===== config.mk =====
export PLATFORM = ihp-sg13g2
export DESIGN_NAME = rx_fifo_ring_ctrl
export DESIGN_NICKNAME = d
export VERILOG_FILES = /design/src/rtl/rx_ring_pkg.sv /design/src/rtl/rx_ring_ptr.sv /design/src/rtl/rx_fifo_ring_ctrl.sv
export SDC_FILE = /design/constraint.sdc
export NUM_CORES = 1
export LEC_CHECK = 0
export BUFFER_PORTS_ARGS = -buffer_cell sg13g2_buf_2
export CORE_UTILIZATION = 25
export CTS_CLUSTER_DIAMETER = 60
export CTS_CLUSTER_SIZE = 8
export DETAILED_ROUTE_END_ITERATION = 8
export PLACE_DENSITY = 0.52
export SYNTH_ARGS = -nofsm -noshare
export SYNTH_HDL_FRONTEND = slang
export SYNTH_SLANG_ARGS = --single-unit

===== constraint.sdc =====
create_clock -name clk16x -period 1.2 [get_ports clk16x]
set_input_delay 0.24 -clock clk16x [delete_from_list [all_inputs] [get_ports clk16x]]
set_output_delay 0.24 -clock clk16x [all_outputs]
set_load 0.02 [all_outputs]

===== src/rtl/rx_ring_pkg.sv =====
// Shared types and helpers for the receive packet-buffer ring controller.
// Holds the write-side state encoding and the pointer-to-enable decode.
package rx_ring_pkg;

    localparam int RING_NUM_FIFOS = 4;
    localparam int RING_PTR_W     = 2;
    localparam int RING_CNT_W     = 3;

    typedef enum logic [1:0] {
        W_IDLE = 2'd0,
        W_FILL = 2'd1,
        W_DROP = 2'd2
    } wr_state_t;

    function automatic logic [RING_NUM_FIFOS-1:0] onehot(input logic [RING_PTR_W-1:0] ptr);
        logic [RING_NUM_FIFOS-1:0] v;
        v      = '0;
        v[ptr] = 1'b1;
        return v;
    endfunction

endpackage


===== src/rtl/rx_ring_ptr.sv =====
// Wrap-around ring pointer; the ring size is a power of two, so the natural
// binary rollover provides the NUM_FIFOS-1 -> 0 wrap.
module rx_ring_ptr #(
    parameter int PTR_W = 2
) (
    input  logic             clk,
    input  logic             rst_n,
    input  logic             inc,
    output logic [PTR_W-1:0] ptr
);

    localparam logic [PTR_W-1:0] PTR_ONE = {{(PTR_W-1){1'b0}}, 1'b1};

    logic [PTR_W-1:0] ptr_q;
    logic [PTR_W-1:0] ptr_d;

    always_comb begin
        ptr_d = ptr_q;
        if (inc) begin
            ptr_d = ptr_q + PTR_ONE;
        end
    end

    always_ff @(posedge clk or negedge rst_n) begin
        if (!rst_n) begin
            ptr_q <= '0;
        end else begin
            ptr_q <= ptr_d;
        end
    end

    assign ptr = ptr_q;

endmodule


===== src/rtl/rx_fifo_ring_ctrl.sv =====
// Sequences the receive packet buffers as a ring between the Manchester decoder
// (writer) and the processor interface (reader), one packet per buffer.
module rx_fifo_ring_ctrl
    import rx_ring_pkg::*;
#(
    parameter int NUM_FIFOS = RING_NUM_FIFOS,
    parameter int PTR_W     = RING_PTR_W,
    parameter int CNT_W     = RING_CNT_W
) (
    input  logic                 clk16x,
    input  logic                 reset_n,
    input  logic                 wr_sop,
    input  logic                 wr_byte,
    input  logic                 wr_eop,
    input  logic                 wr_abort,
    input  logic                 rd_byte,
    input  logic                 rd_done,
    input  logic [NUM_FIFOS-1:0] rx_fifo_full,
    input  logic [NUM_FIFOS-1:0] rx_fifo_empty,
    output logic [NUM_FIFOS-1:0] irx_fifo_wr_en,
    output logic [NUM_FIFOS-1:0] irx_fifo_rd_en,
    output logic [NUM_FIFOS-1:0] fifo_rst,
    output logic [PTR_W-1:0]     readfifo_write_ptr,
    output logic [PTR_W-1:0]     readfifo_read_ptr,
    output logic [CNT_W-1:0]     pkt_count,
    output logic                 rx_packet_avail,
    output logic                 rx_fifo_overflow,
    output logic                 rx_fifo_underrun
);

    localparam logic [CNT_W-1:0] CNT_ONE = {{(CNT_W-1){1'b0}}, 1'b1};
    localparam logic [CNT_W-1:0] CNT_MAX = CNT_W'(NUM_FIFOS);

    wr_state_t              state_q, state_d;
    logic [CNT_W-1:0]       pkt_count_q, pkt_count_d;
    logic                   avail_q, avail_d;
    logic                   overflow_q, overflow_d;
    logic                   underrun_q, underrun_d;
    logic [NUM_FIFOS-1:0]   fifo_rst_q, fifo_rst_d;

    logic [PTR_W-1:0]       wp;
    logic [PTR_W-1:0]       rp;
    logic                   wp_inc;
    logic                   rp_inc;
    logic                   wr_go;
    logic                   wr_flush;
    logic                   wr_ovf;
    logic                   rd_go;
    logic                   rd_und;
    logic                   cnt_zero;
    logic                   cnt_full;

    assign cnt_zero = (pkt_count_q == '0);
    assign cnt_full = (pkt_count_q == CNT_MAX);

    rx_ring_ptr #(.PTR_W(PTR_W)) u_wr_ptr (
        .clk   (clk16x),
        .rst_n (reset_n),
        .inc   (wp_inc),
        .ptr   (wp)
    );

    rx_ring_ptr #(.PTR_W(PTR_W)) u_rd_ptr (
        .clk   (clk16x),
        .rst_n (reset_n),
        .inc   (rp_inc),
        .ptr   (rp)
    );

    // Write side: a new sop while filling kills the packet in progress.
    always_comb begin
        state_d  = state_q;
        wp_inc   = 1'b0;
        wr_go    = 1'b0;
        wr_flush = 1'b0;
        wr_ovf   = 1'b0;
        case (state_q)
            W_IDLE: begin
                if (wr_sop) begin
                    if (cnt_full) begin
                        state_d = W_DROP;
                        wr_ovf  = 1'b1;
                    end else begin
                        state_d = W_FILL;
                    end
                end
            end
            W_FILL: begin
                if (wr_abort || wr_sop) begin
                    wr_flush = 1'b1;
                    state_d  = W_IDLE;
                end else if (wr_eop) begin
                    wp_inc  = 1'b1;
                    state_d = W_IDLE;
                end else if (wr_byte) begin
                    if (rx_fifo_full[wp]) begin
                        wr_ovf   = 1'b1;
                        wr_flush = 1'b1;
                        state_d  = W_DROP;
                    end else begin
                        wr_go = 1'b1;
                    end
                end
            end
            W_DROP: begin
                if (wr_eop || wr_abort) begin
                    state_d = W_IDLE;
                end
            end
            default: state_d = W_IDLE;
        endcase
    end

    // Read side plus the shared count / flush / pulse bookkeeping.
    always_comb begin
        rd_go  = rd_byte && !cnt_zero && !rx_fifo_empty[rp];
        rp_inc = rd_done && !cnt_zero;
        rd_und = (rd_byte && !rd_go) || (rd_done && cnt_zero);

        pkt_count_d = pkt_count_q;
        if (wp_inc && !rp_inc) begin
            pkt_count_d = pkt_count_q + CNT_ONE;
        end else if (rp_inc && !wp_inc) begin
            pkt_count_d = pkt_count_q - CNT_ONE;
        end

        fifo_rst_d = '0;
        if (wr_flush) begin
            fifo_rst_d = fifo_rst_d | onehot(wp);
        end
        if (rp_inc) begin
            fifo_rst_d = fifo_rst_d | onehot(rp);
        end

        avail_d    = (pkt_count_d != '0);
        overflow_d = wr_ovf;
        underrun_d = rd_und;
    end

    always_ff @(posedge clk16x or negedge reset_n) begin
        if (!reset_n) begin
            state_q     <= W_IDLE;
            pkt_count_q <= '0;
            avail_q     <= 1'b0;
            overflow_q  <= 1'b0;
            underrun_q  <= 1'b0;
            fifo_rst_q  <= '1;
        end else begin
            state_q     <= state_d;
            pkt_count_q <= pkt_count_d;
            avail_q     <= avail_d;
            overflow_q  <= overflow_d;
            underrun_q  <= underrun_d;
            fifo_rst_q  <= fifo_rst_d;
        end
    end

    assign irx_fifo_wr_en     = wr_go ? onehot(wp) : '0;
    assign irx_fifo_rd_en     = rd_go ? onehot(rp) : '0;
    assign fifo_rst           = fifo_rst_q;
    assign readfifo_write_ptr = wp;
    assign readfifo_read_ptr  = rp;
    assign pkt_count          = pkt_count_q;
    assign rx_packet_avail    = avail_q;
    assign rx_fifo_overflow   = overflow_q;
    assign rx_fifo_underrun   = underrun_q;

endmodule


* Word level (Yosys, flattened, before mapping)
Cells that the tools add are included.
** Cells by class
- $lt $le $gt $ge :: 4
- Reduce and logical (&&, ||, !) cells :: 21
- Equal/unequal tests :: 7
- Multiplexer cells :: 39
- Add/subtract/negate cells :: 4
- Bitwise logic cells :: 1
** Operators with widths (number)
- $mux W1 :: 20
- $mux W4 :: 4
- $mux W2 :: 7
- $logic_and A1 B1 Y1 :: 9
- $ne A4 B4 Y1 const B :: 2
- $lt A2 B3 Y1 const B :: 2
- $mux W3 :: 2
- $pmux W2 S3 :: 1
- $logic_not A1 Y1 :: 5
- $add A2 B1 Y2 const B :: 2
- $bmux W1 S2 :: 2
- $demux W1 S2 :: 2
- $ge A2 B1 Y1 const B :: 2
- $ne A2 B2 Y1 const B :: 2
- $or A4 B4 Y4 :: 1
- $reduce_and A4 Y1 :: 1
- $add A3 B1 Y3 const B :: 1
- $eq A3 B3 Y1 const B :: 1
- $logic_not A3 Y1 :: 1
- $logic_or A1 B1 Y1 :: 3
- $reduce_bool A3 Y1 :: 1
- $sub A3 B1 Y3 const B :: 1
- $eq A2 B1 Y1 const B :: 1
- $eq A2 B2 Y1 const B :: 1
- other kinds (2) :: 2
** Word-level totals
- Input bits :: 16
- Register bits after elaboration :: 16

* Logic depth before layout (Yosys ltp)
Gate-level depths: netlist of run 1.
- Depth in word-level cells :: 10
- Mapped depth :: 6
- Mapped depth without buffers :: 4

* Modules after synthesis
Synthesis of run 1 repeated with hierarchy kept, for this count alone.
** Unflattened totals
- Cells, all modules :: 102
- Area, all modules :: 1632.7 um^2
** Modules (own cells, without submodules)
- rx_fifo_ring_ctrl :: sequential area each 587.9 um^2, times used 1, area an instance 1356.9 um^2, cells an instance 92
- rx_ring_ptr :: sequential area each 98.0 um^2, times used 2, area an instance 137.9 um^2, cells an instance 5

* Worst setup path before layout of run 1
OpenSTA, ideal clock, no wires.
- Kind :: register to output
- From :: reg u_wr_ptr.ptr_q[1], in the netlist u_wr_ptr.ptr[1]
- To :: out irx_fifo_wr_en[0]
- Path buffers :: 0
- Stages on the path, launching flop included :: 5
- Data arrival time :: 926 ps
- Data required time :: 960 ps
- Setup slack :: 34 ps
- Cells stage by stage :: dfrbpq_1 > mux2_1 > mux2_1 > nor4_2 > and2_1
** On the way
- Cells in the longest elaborated chain, start to end :: 8
- Elaborated cells between the ends (all ways) :: 13
- Classes of those cells :: order compare (2); mux (10); reduce/logical (1)
** Ends and longest elaborated chain
- start, declared :: line rx_ring_ptr.sv:14 : logic [PTR_W-1:0] ptr_q;
- start signal, assigned :: line rx_ring_ptr.sv:28 : ptr_q <= ptr_d;
- $bmux W1 S2 :: line rx_fifo_ring_ctrl.sv:96 : if (rx_fifo_full[wp]) begin
- $mux W1 (implied by the code) :: line rx_fifo_ring_ctrl.sv:96
- $mux W1 :: line rx_fifo_ring_ctrl.sv:96
- $mux W1 :: line rx_fifo_ring_ctrl.sv:95 : end else if (wr_byte) begin
- $mux W1 :: line rx_fifo_ring_ctrl.sv:92 : end else if (wr_eop) begin
- $mux W1 :: line rx_fifo_ring_ctrl.sv:89 : if (wr_abort || wr_sop) begin
- $mux W1 :: line rx_fifo_ring_ctrl.sv:77 : case (state_q)
- $mux W4 (*) :: line rx_fifo_ring_ctrl.sv:158 : assign irx_fifo_wr_en = wr_go ? onehot(wp) : '0;
- end, declared :: line rx_fifo_ring_ctrl.sv:20 : output logic [NUM_FIFOS-1:0] irx_fifo_wr_en,
Mark *: on every way between the ends. The rest lies on a longest branch, timed or not. The select of a mux whose other input is x is not followed.

* Worst setup path in the final report of run 1
- From :: reg u_wr_ptr.ptr_q[1], in the netlist u_wr_ptr.ptr[1]
- To :: out irx_fifo_wr_en[1]
Same word-level chain as after synthesis.

==> results.toml, run 1 <==
[drt]
wl_um = 4100
drc = 0
antenna_left = 0
post_drt_wl_per_cell_um = 23.2
first_pass_iters = 4
vias = 991
wl_metal2_um = 2190
via_per_inst = 5.60
wl_metal3_um = 1820
first_iter_violations = 72
route.metal4.wl_um = 93

[global_routing]
grt_max_degree = 9
grt_pass1_wl_um = 6430
grt_usage_pct = 4.05
grt_antenna_before_repair = 0
grt_pass1_vias = 1014
grt_remaining_overflow = 0

[die]
initial_core_util_pct = 26.1
die_area_um2 = 14700
core_um2 = 7150
num_rows = 22
die_w_um = 121
tap_cells = 0
num_io_pins = 38
die_h_um = 121

[setup_path]
cp_cell_sequence = "mux2_1 -> mux2_1 -> nor4_2 -> and2_1 -> buf_8"
cp-start-kind = "flop"
cpLargestDelayFamily = "multiplexers"
cpPeakStageDelay_ns = 0.20
cp.arrival_ns = 1.10
setup.worst_path.end_class = "output pin"
crit_fanout = 4
cp_common_cell = "mux2_1"
crit_buf_inv = 1
crit_slowest_cell = "dfrbpq_2"
required_ns = 0.96
crit_type = "reg -> out"

[sta]
clock_skew_ns = 0.00218
timing.final.crit_share_pct = 111
slew_violations = 0
worst_slew_pin_slew_ns = 0.294
drv_fanout = 0
finalHoldViolCount = 0
setup_viol = 4
max_slew_margin_pct = 88.3
rsz0062_at_grt = "yes"
fin_ws_ns = -0.136
period_needed_ns = 1.34
max_freq_mhz = 749

[power_and_ir_drop]
p_per_area_nw_per_um2 = 863
ir_drop_uv = 2810
p_leak_nw = 304

[synthesis]
yosys_warnings = 1
synth.avg_cell_area_um2 = 15.3
yosysMostFrequentCell = "dfrbpq_1"
synthTopCellsByArea = "dfrbpq_1, a21oi_1, nand2_1"
netlist_area_um2 = 1870
yosys_register_bits = 16
syn_nets = 138
synth_common_cells = "dfrbpq_1, nand2_1, inv_1, a21oi_1"
synth-main-ff-cell = "dfrbpq_1"
ys_types = 31
yosysTopAreaCellShare_pct = 42.0
yosys.area.top_type = "dfrbpq_1"
synthCells = 122
yosysSeqAreaShare_pct = 42.0

[final_layout]
area_delta_synth_final_pct = 27.9
fill_cells = 503
antenna_cells = 0
drive_gt1_share_pct = 29.4
final_cells = 177
fin_util_pct = 33.4
design_area_um2 = 2390
final_nets = 195

[place]
gp_congestion = 0.481
hpwl_um = 3380
dpl_cell_area_um2 = 2220
port_buffers = 37
dp.cells = 169

[clocking]
cts_made_buffers = 5
cts_tree = "built"
clock-sinks = 16
cts_max_level = 2
cts_root_buf = "buf_4"
path_clk_slew_ns = 0.04
clk_latency_ns = 0.18
hold_buffers = 0
cts.path.max_buffers = 2

[worst_hold_path]
hold_path_class = "in -> reg"

[flow_run]
cap_violations = 0

[outcome]
violations = "negative setup slack"
outcome = "finished, violations left"
## per-layer routing
metal / up-vias / global-route usage (%) / share of wire [%]
Metal4: 0 / 0 / 2.3
Metal1: 544 / - / -
Metal2: 429 / 10.9 / 53
Metal5: - / 0 / 0
Metal3: 18 / 5.87 / 44
## worst register-to-register path, stage delays in order (launching register included)
cell and delay (ns):
dfrbpq_1 0.21, nand3b_1 0.15, nor2_2 0.16, buf_1 0.15
a21oi_1 0.08, a221oi_1 0.10
## flip-flops by register name, indices dropped and copies added, names as in the netlist
name              flops
fifo_rst              4
u_wr_ptr.ptr          2
rx_fifo_overflow      1
rx_packet_avail       1
rx_fifo_underrun      1
state_q               2
pkt_count             3
u_rd_ptr.ptr          2
## final timing paths
kind / from / endpoint / slack [ns] / cells after the start
setup / recovery: u_wr_ptr.ptr[1] / irx_fifo_wr_en[1] / -0.14 / 5
hold / removal: rd_byte / rx_fifo_underrun / 0.23 / 3
setup reg to reg: state_q[1] / pkt_count[2] / 0.20 / 5
hold reg to reg: u_rd_ptr.ptr[1] / u_rd_ptr.ptr[1] / 0.34 / 1
max in group asynchronous: reset_n / pkt_count[0] / 0.66 / 2
min in group asynchronous: reset_n / rx_packet_avail / 0.24 / 1
## metrics by stage
stage / setup slack (ns) / setup TNS [ns] / total power, W / hold WS [ns]
6_report: -0.136 / -0.539 / 0.00206 / 0.229
4_1_cts: -0.151 / -0.592 / 0.00206 / 0.214
2_1_floorplan: 0.0343 / 0 / 0.00152 / 0.321
3_3_place_gp: 0.0183 / 0 / 0.00175 / 0.335
3_5_place_dp: -0.00819 / -0.0247 / 0.00176 / 0.338
5_1_grt: -0.232 / -0.919 / 0.00220 / 0.221
## cell type report
cell class / instances / area [µm²] / share of cell area, %
multi-input cells: 88 / 942 / 39.4
flip-flops and latches: 16 / 787 / 33.0
repair buffers: 58 / 532 / 22.3
clock buffers: 5 / 72.6 / 3.04
inverters: 10 / 54.4 / 2.28
## what timing repair did
action / 4_1_cts / 5_1_grt
pin swaps: 1 / 2
resized for setup: 2 / 6
endpoints found under the setup margin: 7 / 8
endpoints found under the hold margin: 0 / 0
setup buffers: 1 / 2
## power by group
part	switching [W]	internal, W
clock network	0.000122	0.000152
logic	0.000423	0.000344
registers	0.0000861	0.000933
total	0.000631	0.00143
## logic make-up (layout without fill, tap and decap cells)
logic type,Yosys count,in the layout,synth area share [%]
AOI/OAI and AO/OA,19,19,10.1
xor gates and xnor gates,4,4,3.11
buffers and inverters,18,73,8.94
DFF,16,16,42.0
muxes,4,4,4.96
and+or+nand+nor,61,61,30.9
## cell usage in the layout (no fill, tap or decap), types with 2 or more instances in the layout
cell type  netlist  routed
buf_2            0      34
buf_1            3      21
dfrbpq_1        16      14
nand2_1         11      10
inv_1           10      10
a21oi_1          9       9
and2_1           7       7
nor2_1           7       7
o21ai_1          6       6
nand3_1          5       5
nor2b_1          5       5
nor4_1           7       5
buf_4            3       5
nor3_1           4       4
xnor2_1          4       4
mux2_1           3       3
nand4_1          3       3
nor4_2           1       3
buf_8            2       3
nand2b_1         2       2
or2_1            2       2
nand3b_1         2       2
dfrbpq_2         0       2
No activity file was read; power rests on OpenSTA's default activity.
==> inputs of run 2 (changes only) <==
Settings changed: CORE_AREA set to 18 18 81 84, CORE_UTILIZATION 25 to unset, DIE_AREA set to 0 0 99 102, PLACE_DENSITY 0.52 to 0.84, SKIP_CTS_REPAIR_TIMING set to 1.
==> run 2 against run 1 <==
Effect of this change: the flow still finishes with violations (negative setup slack); wire length is 3.7% lower; count of clock-buffer cells in the layout stayed put; clock power is 29% lower; sequential cell count stayed put; critical path depth stayed put; sequential share of layout area is 1.1 points higher; die area is 31% lower; register-to-register slack better by 0.03 ns; combinational power is 1% lower; first-iteration DRC count is 51% lower; via count is 1.9% higher; clock skew is 0.0068 ns higher; largest cell class unchanged.
==> results.toml, run 2 (same netlist as run 1, synthesis figures left out) <==
[global_routing]
grt_max_degree = 9
grt_remaining_overflow = 0
grt_pass1_wl_um = 6050
grt_antenna_before_repair = 0
grt_pass1_vias = 991
grt_usage_pct = 5.40

[die]
num_rows = 17
core_um2 = 4010
tap_cells = 0
die_h_um = 102
initial_core_util_pct = 46.6
num_io_pins = 38
die_area_um2 = 10100
die_w_um = 99

[sta]
finalHoldViolCount = 0
max_slew_margin_pct = 90.6
period_needed_ns = 1.38
setup_viol = 4
worst_slew_pin_slew_ns = 0.235
drv_fanout = 0
max_freq_mhz = 724
rsz0062_at_grt = "yes"
slew_violations = 0
tns_ns = -0.702
timing.final.crit_share_pct = 115
fin_ws_ns = -0.182
clock_skew_ns = 0.00900

[clocking]
clk_latency_ns = 0.18
cts_made_buffers = 5
cts_root_buf = "buf_2"
cts.path.max_buffers = 2
clock-sinks = 16
cts_max_level = 2
path_clk_slew_ns = 0.05
cts_tree = "built"

[worst_hold_path]
hold_path_class = "in -> async"

[place]
gp_congestion = 0.491
post-place-ws_ns = -0.00769
hpwl_um = 3200
dp.cells = 166
port_buffers = 37

[outcome]
violations = "negative setup slack"
outcome = "finished, violations left"

[power_and_ir_drop]
power.switching_w = 0.000619
p_sw_share_pct = 31.5
combPwrFrac_pct = 38.5
ir_drop_uv = 15200
p_total_w = 0.00196
p_seq_share_pct = 51.6
p_per_area_nw_per_um2 = 849
p_leak_nw = 120
p_int_w = 0.00135
clkPwrFrac_pct = 10.0

[drt]
first_iter_violations = 35
first_pass_iters = 4
wl_metal3_um = 1600
via_per_inst = 5.84
post_drt_wl_per_cell_um = 22.8
wl_metal2_um = 2170
vias = 1010
drc = 0
antenna_left = 0
route.metal4.wl_um = 186
wl_um = 3950

[final_layout]
drive_gt1_share_pct = 30.1
final_cell_mix = "buf_2, buf_1, dfrbpq_1, nand2_1, inv_1"
antenna_cells = 0
seq_area_um2 = 787
fill_cells = 218
area_delta_synth_final_pct = 23.9
final_common_cell = "buf_2"
fin_util_pct = 57.7
largest_register_ffs = 4
final_nets = 191
final_cells = 173
multi_input_area_um2 = 931

[setup_path]
cp.arrival_ns = 1.14
required_ns = 0.96
setup.worst_path.end_class = "output pin"
r2r_start = "state_q[1]"
crit_fanout = 4
critPathLaunch = "u_wr_ptr.ptr[1]"
crit_type = "reg -> out"
cp-start-kind = "flop"

[flow_run]
cap_violations = 0
run 2: cell count changes in the layout (fill, tap and decap cells not counted), sizes merged:
cell / delta
buf: -4
run 2: worst paths after layout:
path                                endpoint  slack (ns)  cells after the start
max in group asynchronous         state_q[1]        0.70                      2
max                        irx_fifo_wr_en[1]       -0.18                      5
min                          rx_packet_avail        0.23                      1
max reg2reg                     pkt_count[0]        0.23                      5
min in group clk16x         rx_fifo_underrun        0.23                      3
min reg2reg                       state_q[1]        0.36                      2
run 2: power by group through the flow:
stage	Sequential, W	Clock, W	Combinational, W
2_1_floorplan	0.00105	0	0.000468
3_3_place_gp	0.00101	0	0.000713
3_5_place_dp	0.00101	0	0.000736
4_1_cts	0.00100	0.000200	0.000738
5_1_grt	0.00103	0.000224	0.000833
6_report	0.00101	0.000196	0.000756
run 2: routing by layer:
metal   vias to the layer above  part of all wire, %  global-route usage [%]
Metal1                      535                    -                       -
Metal5                        -                    0                       0
Metal3                       35                   40                    7.88
Metal4                        0                  4.7                       0
Metal2                      440                   55                    14.4
run 2: critical path, cell delays in order, from the launching register on:
cell      delay [ns]
dfrbpq_2        0.21
mux2_1          0.18
mux2_1          0.14
nor4_2          0.20
and2_1          0.15
buf_8           0.08
run 2: final cells by class:
| class | instances | area share [%] |
|---|---|---|
| inverters | 10 | 2.35 |
| clock buffers | 5 | 1.96 |
| multi-input cells | 88 | 40.2 |
| flip-flops and latches | 16 | 34.0 |
| repair buffers | 54 | 21.4 |
run 2: per-stage QoR:
stage | hold slack, ns | area (µm²)
final | 0.231 | 2310
after global routing | 0.214 | 2310
after CTS | 0.219 | 2250
after detailed placement | 0.352 | 2210
after global placement | 0.328 | 2210
after floorplan | 0.321 | 1870
==> inputs of run 3 (changes only) <==
Settings changed: GPL_ROUTABILITY_DRIVEN set to 0, SKIP_CTS_REPAIR_TIMING 1 to unset.
==> run 3 against run 2 <==
Effect of this change: the flow still finishes with violations (negative setup slack); final cell count is 1.2% higher; register-to-register slack worse by 0.03 ns; global-route usage is 0.29 points higher; die area stayed put; first-iteration DRC count is 8.6% higher; core utilization is 0.63 points higher; largest power group unchanged; critical path depth stayed put; combinational power is 2% higher; setup slack better by 0.062 ns; power is 0.80% higher; via count is 3.5% higher; sequential share of layout area is 0.37 points lower.
==> results.toml, run 3 (same netlist as run 1, synthesis figures left out) <==
[outcome]
outcome = "finished, violations left"
violations = "negative setup slack"

[sta]
tns_ns = -0.468
slew_violations = 0
rsz0062_at_grt = "yes"
clock_skew_ns = 0.00801
period_needed_ns = 1.32
max_slew_margin_pct = 90.6
drv_fanout = 0
max_freq_mhz = 758
fin_hold_ws_ns = 0.223
timing.final.crit_share_pct = 110
finalHoldViolCount = 0
worst_slew_pin_slew_ns = 0.235
fin_ws_ns = -0.119
setup_viol = 4

[setup_path]
cp-start-kind = "flop"
required_ns = 0.96
cp.arrival_ns = 1.08
crit_slowest_cell = "dfrbpq_2"
regToRegEndpoint = "fifo_rst[0]"
cp_common_cell = "mux2_1"
r2r_setup_slack_ns = 0.20
cp_cell_sequence = "mux2_1 -> mux2_1 -> nor4_2 -> and2_1 -> buf_8"
cpPeakStageDelay_ns = 0.21
ff2ff_path_depth = 6
r2r_start = "u_wr_ptr.ptr[1]"
setup.worst_path.end_class = "output pin"
crit_fanout = 4
crit_type = "reg -> out"

[flow_run]
cap_violations = 0

[die]
die_h_um = 102
tap_cells = 0
die_area_um2 = 10100
num_rows = 17
core_um2 = 4010
die_w_um = 99
initial_core_util_pct = 46.6
num_io_pins = 38

[power_and_ir_drop]
p_per_area_nw_per_um2 = 847
p_total_w = 0.00198
ir_drop_uv = 15100
p_leak_nw = 119

[drt]
antenna_left = 0
first_iter_violations = 38
drc = 0
first_pass_iters = 4
via_per_inst = 5.97
vias = 1045
post_drt_wl_per_cell_um = 22.7
wl_um = 3970

[clocking]
cts_root_buf = "buf_2"
cts_tree = "built"
cts_made_buffers = 5
cts_max_level = 2
clk_latency_ns = 0.19
cts.path.max_buffers = 2
clock-sinks = 16
path_clk_slew_ns = 0.05

[final_layout]
area_delta_synth_final_pct = 25.3
final_nets = 193
fill_cells = 217
final_common_cell = "buf_2"
final_cell_mix = "buf_2, buf_1, dfrbpq_1, nand2_1, inv_1"
antenna_cells = 0
drive_gt1_share_pct = 30.3
fin_util_pct = 58.3
largest_register_ffs = 4

[worst_hold_path]
min_from = "rd_byte"
hold_depth = 3
hold_path_class = "in -> reg"
hold_end = "rx_fifo_underrun"

[global_routing]
grt_pass1_wl_um = 6290
grt_max_degree = 9
grt_antenna_before_repair = 0
grt_pass1_vias = 1003
grt_usage_pct = 5.69
grt_remaining_overflow = 0

[place]
port_buffers = 37
post-place-ws_ns = -0.00769
hpwl_um = 3200
run 3: changes by cell type in the layout (fill, tap and decap cells not counted):
cell	before	now
buf_1	16	18
nor4_1	6	5
nor4_2	2	3
run 3: how the worst max path moves through the flow:
stage,startpoint,to,slack (ns)
finish,u_wr_ptr.ptr[1],irx_fifo_wr_en[3],-0.12
global route,u_wr_ptr.ptr[1],irx_fifo_wr_en[3],-0.21
CTS,u_wr_ptr.ptr[1],irx_fifo_wr_en[1],-0.18
detailed placement,rx_fifo_full[2],irx_fifo_wr_en[1],-0.008
global placement,rx_fifo_full[3],irx_fifo_wr_en[1],0.03
floorplan,u_wr_ptr.ptr[1],irx_fifo_wr_en[0],0.03
run 3: layer usage:
layer   up-vias  part of all wire (%)  global-route usage [%]  wire length, µm
Metal1      539                     -                       -                -
Metal2      467                    54                    15.6             2160
Metal3       39                    41                    7.99             1620
Metal4        0                   4.9                       0              195
Metal5        -                     0                       0                0
run 3: critical path, delay by kind of cell (launching register included):
family / cells / cell delay (ns)
buf+inv: 1 / 0.08
simple gates: 2 / 0.30
mux: 2 / 0.31
flops: 1 / 0.21
run 3: layout make-up:
type | count | area [µm²] | area share, %
timing repair buffer | 56 | 510 | 21.8
inverter | 10 | 54.4 | 2.33
clock buffer | 5 | 45.4 | 1.94
sequential | 16 | 787 | 33.7
multi-input combinational | 88 | 942 | 40.3
run 3: what timing repair did:
| action | 4_1_cts | 5_1_grt |
|---|---|---|
| pin swaps | 4 | 4 |
| setup endpoints to repair | 5 | 8 |
| setup buffers | 2 | 2 |
| hold buffers | 0 | 0 |
| gates resized for setup | 3 | 4 |
run 3: per-stage QoR:
step / instance area [µm²] / std cells
floorplan: 1870 / 122
global placement: 2210 / 166
detailed placement: 2210 / 166
CTS: 2290 / 173
global route: 2340 / 175
finish: 2340 / 175
run 3: report_power, final:
part | total (W) | internal (W) | switching, W
Clock | 0.000196 | 0.0000823 | 0.000114
Combinational | 0.000772 | 0.000342 | 0.000431
Sequential | 0.00101 | 0.000930 | 0.0000810
